**src/rtl/hazard_ctrl_if.sv**
```systemverilog
// Control bundle between the pipeline datapath and the hazard/redirect controller.
// The master drives the hazard inputs; the slave (hazard_ctrl) drives the pipe controls.
interface hazard_ctrl_if #(
    parameter int REG_W = 5,
    parameter int CNT_W = 16
);
    logic             idex_memread;
    logic [REG_W-1:0] idex_rt;
    logic [REG_W-1:0] ifid_rs;
    logic [REG_W-1:0] ifid_rt;
    logic             ifid_uses_rt;
    logic             branch_taken;
    logic [31:0]      branch_target;
    logic             dmem_busy;

    logic             pc_we;
    logic             pc_redirect;
    logic [31:0]      pc_target;
    logic             ifid_stall;
    logic             ifid_flush;
    logic             idex_bubble;
    logic             pipe_freeze;
    logic [CNT_W-1:0] stall_cycles;
    logic [CNT_W-1:0] redirect_count;

    modport master (
        output idex_memread, idex_rt, ifid_rs, ifid_rt, ifid_uses_rt,
               branch_taken, branch_target, dmem_busy,
        input  pc_we, pc_redirect, pc_target, ifid_stall, ifid_flush,
               idex_bubble, pipe_freeze, stall_cycles, redirect_count
    );

    modport slave (
        input  idex_memread, idex_rt, ifid_rs, ifid_rt, ifid_uses_rt,
               branch_taken, branch_target, dmem_busy,
        output pc_we, pc_redirect, pc_target, ifid_stall, ifid_flush,
               idex_bubble, pipe_freeze, stall_cycles, redirect_count
    );
endinterface

```
**src/rtl/hazard_ctrl.sv**
```systemverilog
// Hazard and redirect controller for the 5-stage MIPS pipe: load-use stalls,
// data-memory freezes, taken-branch redirects (including ones caught mid-freeze).
module hazard_ctrl #(
    parameter int REG_W = 5,
    parameter int CNT_W = 16
) (
    input logic          clk,
    input logic          rst,
    hazard_ctrl_if.slave bus
);
    localparam logic [1:0] S_RUN         = 2'd0;
    localparam logic [1:0] S_FREEZE      = 2'd1;
    localparam logic [1:0] S_FREEZE_PEND = 2'd2;
    localparam logic [1:0] S_REDIRECT    = 2'd3;

    logic [1:0]       r_state;
    logic [31:0]      r_pc_target;
    logic [CNT_W-1:0] r_stall_cycles;
    logic [CNT_W-1:0] r_redirect_count;

    logic [1:0]  w_next;
    logic        w_lu;
    logic        w_capture;
    logic        w_redir_inc;
    logic        w_pc_we;
    logic        w_pc_redirect;
    logic [31:0] w_pc_target;
    logic        w_ifid_stall;
    logic        w_ifid_flush;
    logic        w_idex_bubble;
    logic        w_pipe_freeze;

    function automatic logic [CNT_W-1:0] sat_inc(input logic [CNT_W-1:0] v);
        return (&v) ? v : v + 1'b1;
    endfunction

    assign w_lu = bus.idex_memread && (bus.idex_rt != '0) &&
                  ((bus.idex_rt == bus.ifid_rs) ||
                   (bus.ifid_uses_rt && (bus.idex_rt == bus.ifid_rt)));

    // Priority chain: reset, memory freeze, pending redirect, load-use, branch, run.
    always_comb begin
        w_next        = S_RUN;
        w_capture     = 1'b0;
        w_redir_inc   = 1'b0;
        w_pc_we       = 1'b0;
        w_pc_redirect = 1'b0;
        w_pc_target   = 32'h0;
        w_ifid_stall  = 1'b0;
        w_ifid_flush  = 1'b1;
        w_idex_bubble = 1'b0;
        w_pipe_freeze = 1'b0;
        if (rst) begin
            w_ifid_flush  = 1'b0;
            w_idex_bubble = 1'b1;
        end else if (bus.dmem_busy) begin
            w_ifid_stall  = 1'b1;
            w_pipe_freeze = 1'b1;
            // ID holds during a freeze, so a branch may resolve in FREEZE too.
            if (bus.branch_taken && (r_state == S_RUN || r_state == S_FREEZE)) begin
                w_capture = 1'b1;
                w_next    = S_FREEZE_PEND;
            end else if (r_state == S_FREEZE_PEND) begin
                w_next = S_FREEZE_PEND;
            end else begin
                w_next = S_FREEZE;
            end
        end else if (r_state == S_REDIRECT || r_state == S_FREEZE_PEND) begin
            w_pc_we       = 1'b1;
            w_pc_redirect = 1'b1;
            w_pc_target   = r_pc_target;
            w_ifid_flush  = 1'b0;
            w_idex_bubble = 1'b1;
            w_redir_inc   = 1'b1;
        end else if (w_lu) begin
            w_ifid_stall  = 1'b1;
            w_idex_bubble = 1'b1;
        end else if (bus.branch_taken) begin
            w_pc_we       = 1'b1;
            w_pc_redirect = 1'b1;
            w_pc_target   = bus.branch_target;
            w_ifid_flush  = 1'b0;
            w_capture     = 1'b1;
            w_redir_inc   = 1'b1;
        end else begin
            w_pc_we = 1'b1;
        end
    end

    always_ff @(posedge clk) begin
        if (rst) begin
            r_state          <= S_RUN;
            r_pc_target      <= 32'h0;
            r_stall_cycles   <= '0;
            r_redirect_count <= '0;
        end else begin
            r_state <= w_next;
            if (w_capture)   r_pc_target      <= bus.branch_target;
            if (!w_pc_we)    r_stall_cycles   <= sat_inc(r_stall_cycles);
            if (w_redir_inc) r_redirect_count <= sat_inc(r_redirect_count);
        end
    end

    assign bus.pc_we          = w_pc_we;
    assign bus.pc_redirect    = w_pc_redirect;
    assign bus.pc_target      = w_pc_target;
    assign bus.ifid_stall     = w_ifid_stall;
    assign bus.ifid_flush     = w_ifid_flush;
    assign bus.idex_bubble    = w_idex_bubble;
    assign bus.pipe_freeze    = w_pipe_freeze;
    assign bus.stall_cycles   = r_stall_cycles;
    assign bus.redirect_count = r_redirect_count;
endmodule

```
**src/flat_wrapper.sv**
```systemverilog
// flat-port wrapper written by rule: the top's interface ports become plain ports
module hazard_ctrl_flat 
#(
    parameter int REG_W = 5,
    parameter int CNT_W = 16
)
  (clk, rst, bus_idex_memread, bus_idex_rt, bus_ifid_rs, bus_ifid_rt, bus_ifid_uses_rt, bus_branch_taken, bus_branch_target, bus_dmem_busy, bus_pc_we, bus_pc_redirect, bus_pc_target, bus_ifid_stall, bus_ifid_flush, bus_idex_bubble, bus_pipe_freeze, bus_stall_cycles, bus_redirect_count);
  hazard_ctrl_if #(.REG_W(REG_W), .CNT_W(CNT_W)) bus_i ();
  input logic clk;
  input logic rst;
  input wire logic [$bits(bus_i.idex_memread)-1:0] bus_idex_memread;
  input wire logic [$bits(bus_i.idex_rt)-1:0] bus_idex_rt;
  input wire logic [$bits(bus_i.ifid_rs)-1:0] bus_ifid_rs;
  input wire logic [$bits(bus_i.ifid_rt)-1:0] bus_ifid_rt;
  input wire logic [$bits(bus_i.ifid_uses_rt)-1:0] bus_ifid_uses_rt;
  input wire logic [$bits(bus_i.branch_taken)-1:0] bus_branch_taken;
  input wire logic [$bits(bus_i.branch_target)-1:0] bus_branch_target;
  input wire logic [$bits(bus_i.dmem_busy)-1:0] bus_dmem_busy;
  output wire logic [$bits(bus_i.pc_we)-1:0] bus_pc_we;
  output wire logic [$bits(bus_i.pc_redirect)-1:0] bus_pc_redirect;
  output wire logic [$bits(bus_i.pc_target)-1:0] bus_pc_target;
  output wire logic [$bits(bus_i.ifid_stall)-1:0] bus_ifid_stall;
  output wire logic [$bits(bus_i.ifid_flush)-1:0] bus_ifid_flush;
  output wire logic [$bits(bus_i.idex_bubble)-1:0] bus_idex_bubble;
  output wire logic [$bits(bus_i.pipe_freeze)-1:0] bus_pipe_freeze;
  output wire logic [$bits(bus_i.stall_cycles)-1:0] bus_stall_cycles;
  output wire logic [$bits(bus_i.redirect_count)-1:0] bus_redirect_count;
  assign bus_i.idex_memread = bus_idex_memread;
  assign bus_i.idex_rt = bus_idex_rt;
  assign bus_i.ifid_rs = bus_ifid_rs;
  assign bus_i.ifid_rt = bus_ifid_rt;
  assign bus_i.ifid_uses_rt = bus_ifid_uses_rt;
  assign bus_i.branch_taken = bus_branch_taken;
  assign bus_i.branch_target = bus_branch_target;
  assign bus_i.dmem_busy = bus_dmem_busy;
  assign bus_pc_we = bus_i.pc_we;
  assign bus_pc_redirect = bus_i.pc_redirect;
  assign bus_pc_target = bus_i.pc_target;
  assign bus_ifid_stall = bus_i.ifid_stall;
  assign bus_ifid_flush = bus_i.ifid_flush;
  assign bus_idex_bubble = bus_i.idex_bubble;
  assign bus_pipe_freeze = bus_i.pipe_freeze;
  assign bus_stall_cycles = bus_i.stall_cycles;
  assign bus_redirect_count = bus_i.redirect_count;
  hazard_ctrl #(.REG_W(REG_W), .CNT_W(CNT_W)) u_core (.clk(clk), .rst(rst), .bus(bus_i));
endmodule
```
**config.mk**
```make
export PLATFORM = ihp-sg13g2
export DESIGN_NAME = hazard_ctrl_flat
export DESIGN_NICKNAME = d
export VERILOG_FILES = /design/src/rtl/hazard_ctrl_if.sv /design/src/rtl/hazard_ctrl.sv /design/src/flat_wrapper.sv
export SDC_FILE = /design/constraint.sdc
export NUM_CORES = 1
export LEC_CHECK = 0
export BUFFER_PORTS_ARGS = -buffer_cell sg13g2_buf_2
export CORE_ASPECT_RATIO = 1.75
export CORE_UTILIZATION = 49
export DETAILED_ROUTE_END_ITERATION = 7
export GPL_ROUTABILITY_DRIVEN = 0
export PLACE_DENSITY = 0.8
export SYNTH_ARGS = -nofsm -noshare
export SYNTH_HDL_FRONTEND = slang
export SYNTH_SLANG_ARGS = --single-unit
```
**constraint.sdc**
```tcl
create_clock -name clk -period 1.5 [get_ports clk]
set_clock_uncertainty 0.05 [all_clocks]
set_input_delay 0.3 -clock clk [delete_from_list [all_inputs] [get_ports clk]]
set_output_delay 0.3 -clock clk [all_outputs]
set_load 0.1 [all_outputs]
```
# Word-level counts from Yosys, hierarchy flattened
# Index checks and enable logic that the tools add are counted.
# word_totals
out_inout_bits,70
register_bits,66
# op_classes
bitwise_logic,4
muxes,34
eq_ne,5
n_reduce_logical,15
add_sub_neg,2
# op_table
operator,count
$mux 32,5
$add 16x1->16 const B,2
$reduce_and 16->1,2
$mux 1,27
$eq 5x5->1,2
$reduce_bool 5->1,1
$eq 2x2->1 const B,2
$logic_and 1x1->1,4
$mux 2,2
$not 1->1,4
$reduce_and 2->1,2
$logic_or 1x1->1,3
$reduce_or 3->1,1
$eq 2x1->1 const B,1
$logic_not 2->1,1
$reduce_or 2->1,1

# Longest topological paths before layout
# Gate-level depths: netlist of the first run.
# depth
depth_word,10
depth_mapped,9
ltp_nobuf,6

# Least setup slack after synthesis of the first run
# Ideal clock, no wire load.
# synth_path
path_type,register to register
start,register u_core.r_stall_cycles[7] (netlist: u_core.bus.stall_cycles[7])
end,register u_core.r_stall_cycles[5] (netlist: u_core.bus.stall_cycles[5])
setup_time_ns,0.122
arrival_time_ns,1.650
slack_ns,-0.322
required_time_ns,1.328
stages_incl_launch_ff,8
path_cell_list,dfrbpq_1 -> nand4_1 -> nor4_2 -> nand4_1 -> buf_4 -> and2_2 -> nand3_1 -> mux2_1
# synth_between
elab_chain_cells,3
# synth_lines
element,line_no,source
from (decl),hazard_ctrl.sv:18,logic [CNT_W-1:0] r_stall_cycles;
from (signal assigned),hazard_ctrl.sv:99,if (!w_pc_we) r_stall_cycles <= sat_inc(r_stall_cycles);
$reduce_and 16->1,hazard_ctrl.sv:34,return (&v) ? v : v + 1'b1;
$not 1->1 (no line),-,
$reduce_and 2->1 (no line),-,
# Every way passes these cells.
# A chain may end at the register's enable or synchronous reset.

# Worst setup path after layout of the first run
# layout_path
start,input bus_idex_rt[4]
end,output bus_pc_target[21]
# layout_between
elab_chain_cells,8
# layout_lines
element,line_no,source
from (decl),flat_wrapper.sv:12,input wire logic [$bits(bus_i.idex_rt)-1:0] bus_idex_rt;
$eq 5x5->1,hazard_ctrl.sv:39,(bus.ifid_uses_rt && (bus.idex_rt == bus.ifid_rt)));
$logic_and 1x1->1,hazard_ctrl.sv:39,
$logic_or 1x1->1,hazard_ctrl.sv:38,((bus.idex_rt == bus.ifid_rs) ||
$logic_and 1x1->1 *,hazard_ctrl.sv:37,assign w_lu = bus.idex_memread && (bus.idex_rt != '0) &&
$mux 32 *,hazard_ctrl.sv:75,end else if (w_lu) begin
$mux 32 *,hazard_ctrl.sv:68,end else if (r_state == S_REDIRECT || r_state == S_FREEZE_PEND) begin
$mux 32 *,hazard_ctrl.sv:56,end else if (bus.dmem_busy) begin
$mux 32 *,hazard_ctrl.sv:53,if (rst) begin
to (decl),flat_wrapper.sv:21,output wire logic [$bits(bus_i.pc_target)-1:0] bus_pc_target;
# Mark *: on every way between the ends. The rest lies on a longest branch, timed or not.

==> metrics, run 1 <==
crit end category=output port; die area=0.02608 mm2; failing checks=fanout limit, setup timing; outcome=finished, violations left; synth warn=1; Hold Crit Class=in2reg; Final setup viols=60; initial antenna violation count=0; setup slack after layout=-0.3444 ns; Worst VDD drop=between 0.003 and 0.004 V; Die W=approximately 130 um; Clock transition at path regs=0.03 ns; clk sinks=66; final hold vios=0; WL/cell=24.73 um; first-pass detailed-route iteration total=4; CTS Root Cell=buf_8; period utilization=123.0%; TritonCTS clock tree=built; Post-DP Area=about 0.011 mm2; starting DRC count in detailed routing=between 200 and 300; max-fanout violation count=1; Critical Path RT=between 1 and 1.5 ns; accumulated negative setup slack=-14.09 ns; Yosys top cell by area=dfrbpq_1; Core Region=between 0.015 and 0.02 mm2; Main synth FF type=dfrbpq_1; Synth cell types=31; global route overflow=0; synthesis-to-layout area growth=65.01%; Starting Density=around 50%; via count=about 4500; # rows=43; #FFs+latches synth=between 60 and 70; leakage=321.3 nW; Crit Path Class=in2out; die span in y=200.9 um; Synth Cell Area=between 0.007 and 0.008 mm2; htree depth=4; largest net degree at the start of global routing=17; first-pass GRT wire length=30.07 mm; net total in the final layout=850; vias in the first global route=4307; worst-path fanout max=8; Syn Inst Count=536; Final min period=about 1.8 ns; count leader, synth=dfrbpq_1; Vias/cell=around 5.5; Synth top cells by count=dfrbpq_1, inv_1, nor2_1; Max Freq=around 540 MHz; Worst-Skew Late Latency=~0.29 ns; IO Port Bufs=about 120; crit start category=input port; WL final=20.04 mm; Slew Limit Fails=0; antenna viol nets, final=0; DRC viols=0; I/O pin total=around 120; sequential area share after synthesis=41.96%; Synth area leaders=dfrbpq_1, mux2_1, o21ai_1, nor2b_1, nor2_1; CTS Buf Count=17; Worst EP arrival=between 1 and 1.5 ns; Pwr Density=approximately 440 mW/mm2; CTS max path bufs=2; Rel. slew slack=80.19%; ratio of cells with drive above 1 in the final layout=about a third; CTS Hold Bufs=0; Tap Cells=0; MaxCap Viol Count=0; detailed-placement wirelength estimate=approximately 15 mm; post-synth top area share=roughly two fifths; syn avg cell area=14.38 um2; Design Area, Final=0.01272 mm2; Inserted Diodes=0; All-Layer GR Usage=roughly a tenth; RSZ-0062 raised after global routing=true; worst slew pin tran=0.4968 ns
==> stage by stage <==
stage	cells	total power, W	setup slack, ns	util [%]	hold WS (ns)
floorplan	601	0.002946	-0.1186	-	0.2573
global placement	760	0.003248	-0.3087	73.58	0.2369
detailed placement	760	0.003269	-0.3702	73.58	0.2562
CTS	795	0.005615	-0.2853	80.70	0.1494
global route	810	0.005806	-0.4208	83.15	0.1662
finish	810	0.005653	-0.3444	83.15	0.1653
==> logic make-up after synthesis <==
| kind of cell | share of synthesized area, % |
|---|---|
| and+or+nand+nor | 28.04 |
| buffers and inverters | 7.888 |
| AOI/OAI and AO/OA | 9.300 |
| DFF | 41.96 |
| muxes | 10.83 |
| xor gates and xnor gates | 1.884 |
| other | 0.09418 |
==> area by class of cell <==
cell class | instances | area [um2]
clock buffer | 18 | 756.6
clock inverter | 14 | 76.20
fill | 503 | 2576
inverter | 56 | 317.5
multi-input combinational | 375 | 4055
sequential | 66 | 3277
tie | 66 | 479.0
timing repair buffer | 215 | 3754
==> layout by cell type (no fill, tap or decap), drive strengths merged, types with 9 or more instances in the layout <==
cell type	count
nand3	13
xor2	9
mux2	46
tiehi	66
and2	40
inv	70
nand2	42
nor2b	45
nand4	11
nor3	14
buf	233
o21ai	48
a21oi	18
nor2	56
dfrbpq	66
==> power breakdown <==
group          total, W  switching (W)  internal, W
registers       0.00250      0.0000283      0.00247
clock network   0.00231       0.000678      0.00163
logic          0.000846       0.000423     0.000423
total           0.00565        0.00113      0.00452
==> registers in the layout (all words and copies together) (netlist names) <==
signal                     flops
u_core.r_pc_target            32
u_core.r_state                 2
u_core.bus.stall_cycles       16
u_core.bus.redirect_count     16
==> critical path, stage by stage <==
cell	delay, ns
buf_8	0.06
xor2_1	0.10
nor4_2	0.15
a22oi_1	0.15
o21ai_1	0.21
buf_8	0.15
buf_8	0.09
o21ai_1	0.06
and2_2	0.12
buf_16	0.10
==> routing by layer <==
layer / wire length, um / GRT usage (%) / part of all wire [%]
Metal2: 12170 / 32.10 / 61
Metal3: 6615 / 12.12 / 33
Metal4: 1248 / 0.5917 / 6.2
Metal5: 0 / 0 / 0
==> what timing repair did <==
action,in CTS,in global routing
endpoints found under the setup margin,41,67
endpoints found under the hold margin,0,0
pin swaps,25,42
resized for setup,20,38
setup buffers,4,19
==> path summary, 6_finish.rpt <==
| path | endpoint | from | cells after the start | slack [ns] |
|---|---|---|---|---|
| max | bus_pc_target[21] | bus_idex_rt[4] | 10 | -0.34 |
| min | u_core.r_state[1] | bus_dmem_busy | 3 | 0.17 |
| max reg2reg | u_core.bus.stall_cycles[5] | u_core.r_state[1] | 10 | 0.04 |
| min reg2reg | u_core.bus.stall_cycles[12] | u_core.bus.stall_cycles[12] | 2 | 0.27 |
No activity file was read; power rests on OpenSTA's default activity.
==> run 2, diff against run 1 <==
--- a/config.mk
+++ b/config.mk
@@ -11,6 +11,7 @@
 export DETAILED_ROUTE_END_ITERATION = 7
 export GPL_ROUTABILITY_DRIVEN = 0
 export PLACE_DENSITY = 0.8
+export REMOVE_ABC_BUFFERS = 1
 export SYNTH_ARGS = -nofsm -noshare
 export SYNTH_HDL_FRONTEND = slang
 export SYNTH_SLANG_ARGS = --single-unit
==> metrics, run 2 (same netlist as run 1, synthesis figures left out) <==
accumulated negative setup slack=-8.526 ns (+5.560 ns); die span in y=200.9 um (unchanged); largest register by flop count=u_core.r_pc_target; Worst-Skew Late Latency=0.29 ns (about the same); CTS Root Cell=buf_8; first-pass detailed-route iteration total=5 (+1); Die W=129.8 um (unchanged); worst-path fanout max=4 (-4); # rows=43 (unchanged); Core Region=0.01529 mm2 (unchanged); Slew Limit Fails=0 (unchanged); net total in the final layout=840 (-1.2%); Starting Density=50.39% (unchanged); CTS Hold Bufs=0 (unchanged); clk sinks=66 (unchanged); Comb power frac=14.5% (-0.5 points); WL final=18.90 mm (-5.7%); ratio of cells with drive above 1 in the final layout=29.04% (-3.1 points); Final setup viols=37 (-38%); via count=4323 (-3.4%); synthesis-to-layout area growth=61.74%; FF-to-FF setup slack=0.05 ns (about the same); sw frac=19.44% (-0.54 points); worst slew pin tran=0.4766 ns (-0.02022 ns); leakage=325.5 nW (+1.3%); hold_ws=0.1713 ns (+0.006080 ns); largest net degree at the start of global routing=17 (unchanged); Power Total=0.005576 W (-1.4%); die area=0.02608 mm2 (unchanged); Crit Path Class=in2out; Core Util, Final=81.50% (-1.6 points); antenna viol nets, final=0 (unchanged); fillers=551 (+9.5%); crit start category=input port; initial antenna violation count=0 (unchanged); Metal2 WL=11.22 mm (-7.8%); MaxCap Viol Count=0 (unchanged); setup slack after layout=-0.2684 ns (+0.07596 ns); Worst VDD drop=0.01049 V (+170%); DRC viols=0 (unchanged); Power Internal=0.004492 W (-0.69%); Switching Power=0.001084 W (-4.0%); sequential power share=44.7% (+0.5 points); Vias/cell=5.411 (-2.1%); routed wl Metal4=921 um (-26%); detailed-placement wirelength estimate=14.28 mm (-4.1%); Metal3 wire length=6.757 mm (+2.1%); IO Port Bufs=122 (unchanged); number of flip-flops in the largest register=32 (unchanged); Hold Crit Class=in2reg; final hold vios=0 (unchanged); All-Layer GR Usage=9.781% (-0.64 points); starting DRC count in detailed routing=290 (+16%); Critical Path, Cell by Cell=buf_16 -> xor2_1 -> nor4_2 -> a22oi_1 -> o21ai_1 -> buf_4 -> buf_2 -> o21ai_1 -> and2_2 -> buf_16; most common cell after layout, fill and taps aside=buf_2; Tap Cells=0 (unchanged); I/O pin total=123 (unchanged); outcome=finished, violations left; global route overflow=0 (unchanged); Worst path max stage delay=0.16 ns (-0.05 ns); period utilization=117.9% (-5.1 points); first-pass GRT wire length=28.32 mm (-5.8%); Clock transition at path regs=0.03 ns (about the same); Metal3 Track Usage GR=12.07% (-0.053 points); Pwr Density=447.4 mW/mm2 (+0.63%); CTS max path bufs=2 (unchanged); failing checks=fanout limit, setup timing; GRT busiest layer=Metal2; Rel. slew slack=80.99% (+0.81 points); WL/cell=23.66 um (-4.4%); CTS Buf Count=17 (unchanged); CP max-delay cell=o21ai_1; vias in the first global route=4208 (-2.3%); GR Layer Usage Metal2=29.59% (-2.5 points); Max Freq=565.5 MHz (+4.3%); Critical Path RT=1.15 ns (about the same); htree depth=4 (unchanged); Worst EP arrival=1.42 ns (-0.07 ns); Inserted Diodes=0 (unchanged); Clock power frac=40.8% (about the same); crit end category=output port; Final min period=1.768 ns (-0.07596 ns); RSZ-0062 raised after global routing=true; max-fanout violation count=1 (unchanged); Metal4 GRT Util=0.1479% (-0.44 points); most frequent cells in the layout=buf_2, inv_1, dfrbpq_1, tiehi, buf_16; TritonCTS clock tree=built
run 2: changes by cell type in the layout (fill, tap and decap cells not counted), moves of 2 or more:
cell	before	now
dfrbpq_1	42	66
dfrbpq_2	24	0
buf_1	58	45
buf_2	91	96
a21oi_1	11	14
a21oi_2	7	4
buf_16	61	59
nor3_1	6	8
nor3_2	8	6
run 2: through the flow:
step           setup WS [ns]  cells  instance area [um2]
4_1_cts              -0.2578    800                12210
6_report             -0.2684    799                12460
3_3_place_gp         -0.2814    757                11060
2_1_floorplan        -0.8790    563                 7875
3_5_place_dp         -0.3656    757                11060
5_1_grt              -0.3557    799                12460
run 2: routing by layer:
layer   part of all wire [%]  vias to the layer above
Metal5                     0                        -
Metal4                   4.9                        0
Metal3                    36                      154
Metal2                    59                     1915
Metal1                     -                     2254
run 2: power by group through the flow:
| stage | sequential (W) | combinational (W) | clock (W) |
|---|---|---|---|
| 6_report | 0.00249 | 0.000809 | 0.00227 |
| 5_1_grt | 0.00250 | 0.000857 | 0.00238 |
| 4_1_cts | 0.00249 | 0.000771 | 0.00230 |
| 3_5_place_dp | 0.00251 | 0.000729 | 0 |
| 3_3_place_gp | 0.00251 | 0.000711 | 0 |
| 2_1_floorplan | 0.00254 | 0.000347 | 0 |
run 2: cell type report:
type / instances / area [um2] / share of cell area [%]
Clock inverter: 14 / 76.20 / 0.6114
Inverter: 56 / 306.6 / 2.460
Tie cell: 66 / 479.0 / 3.843
Sequential cell: 66 / 3233 / 25.94
Clock buffer: 17 / 749.3 / 6.013
Multi-Input combinational cell: 375 / 4021 / 32.26
Timing Repair Buffer: 205 / 3598 / 28.87
run 2: final timing paths:
kind                                    start                          end  cells past startpoint
hold / removal                  bus_dmem_busy            u_core.r_state[1]                      3
setup reg to reg   u_core.bus.stall_cycles[7]   u_core.bus.stall_cycles[3]                      8
hold reg to reg   u_core.bus.stall_cycles[12]  u_core.bus.stall_cycles[12]                      2
setup / recovery               bus_ifid_rt[0]            bus_pc_target[29]                     10
run 2: worst max-delay path, delay by kind of cell:
family | cells | cell delay [ns]
compound gates | 3 | 0.33
xor+xnor | 1 | 0.11
buf+inv | 4 | 0.40
simple gates | 2 | 0.27
run 2: timing repair:
item,CTS,global route
setup buffers,16,5
pin swaps,32,25
setup endpoints to repair,37,64
gates resized for setup,49,32
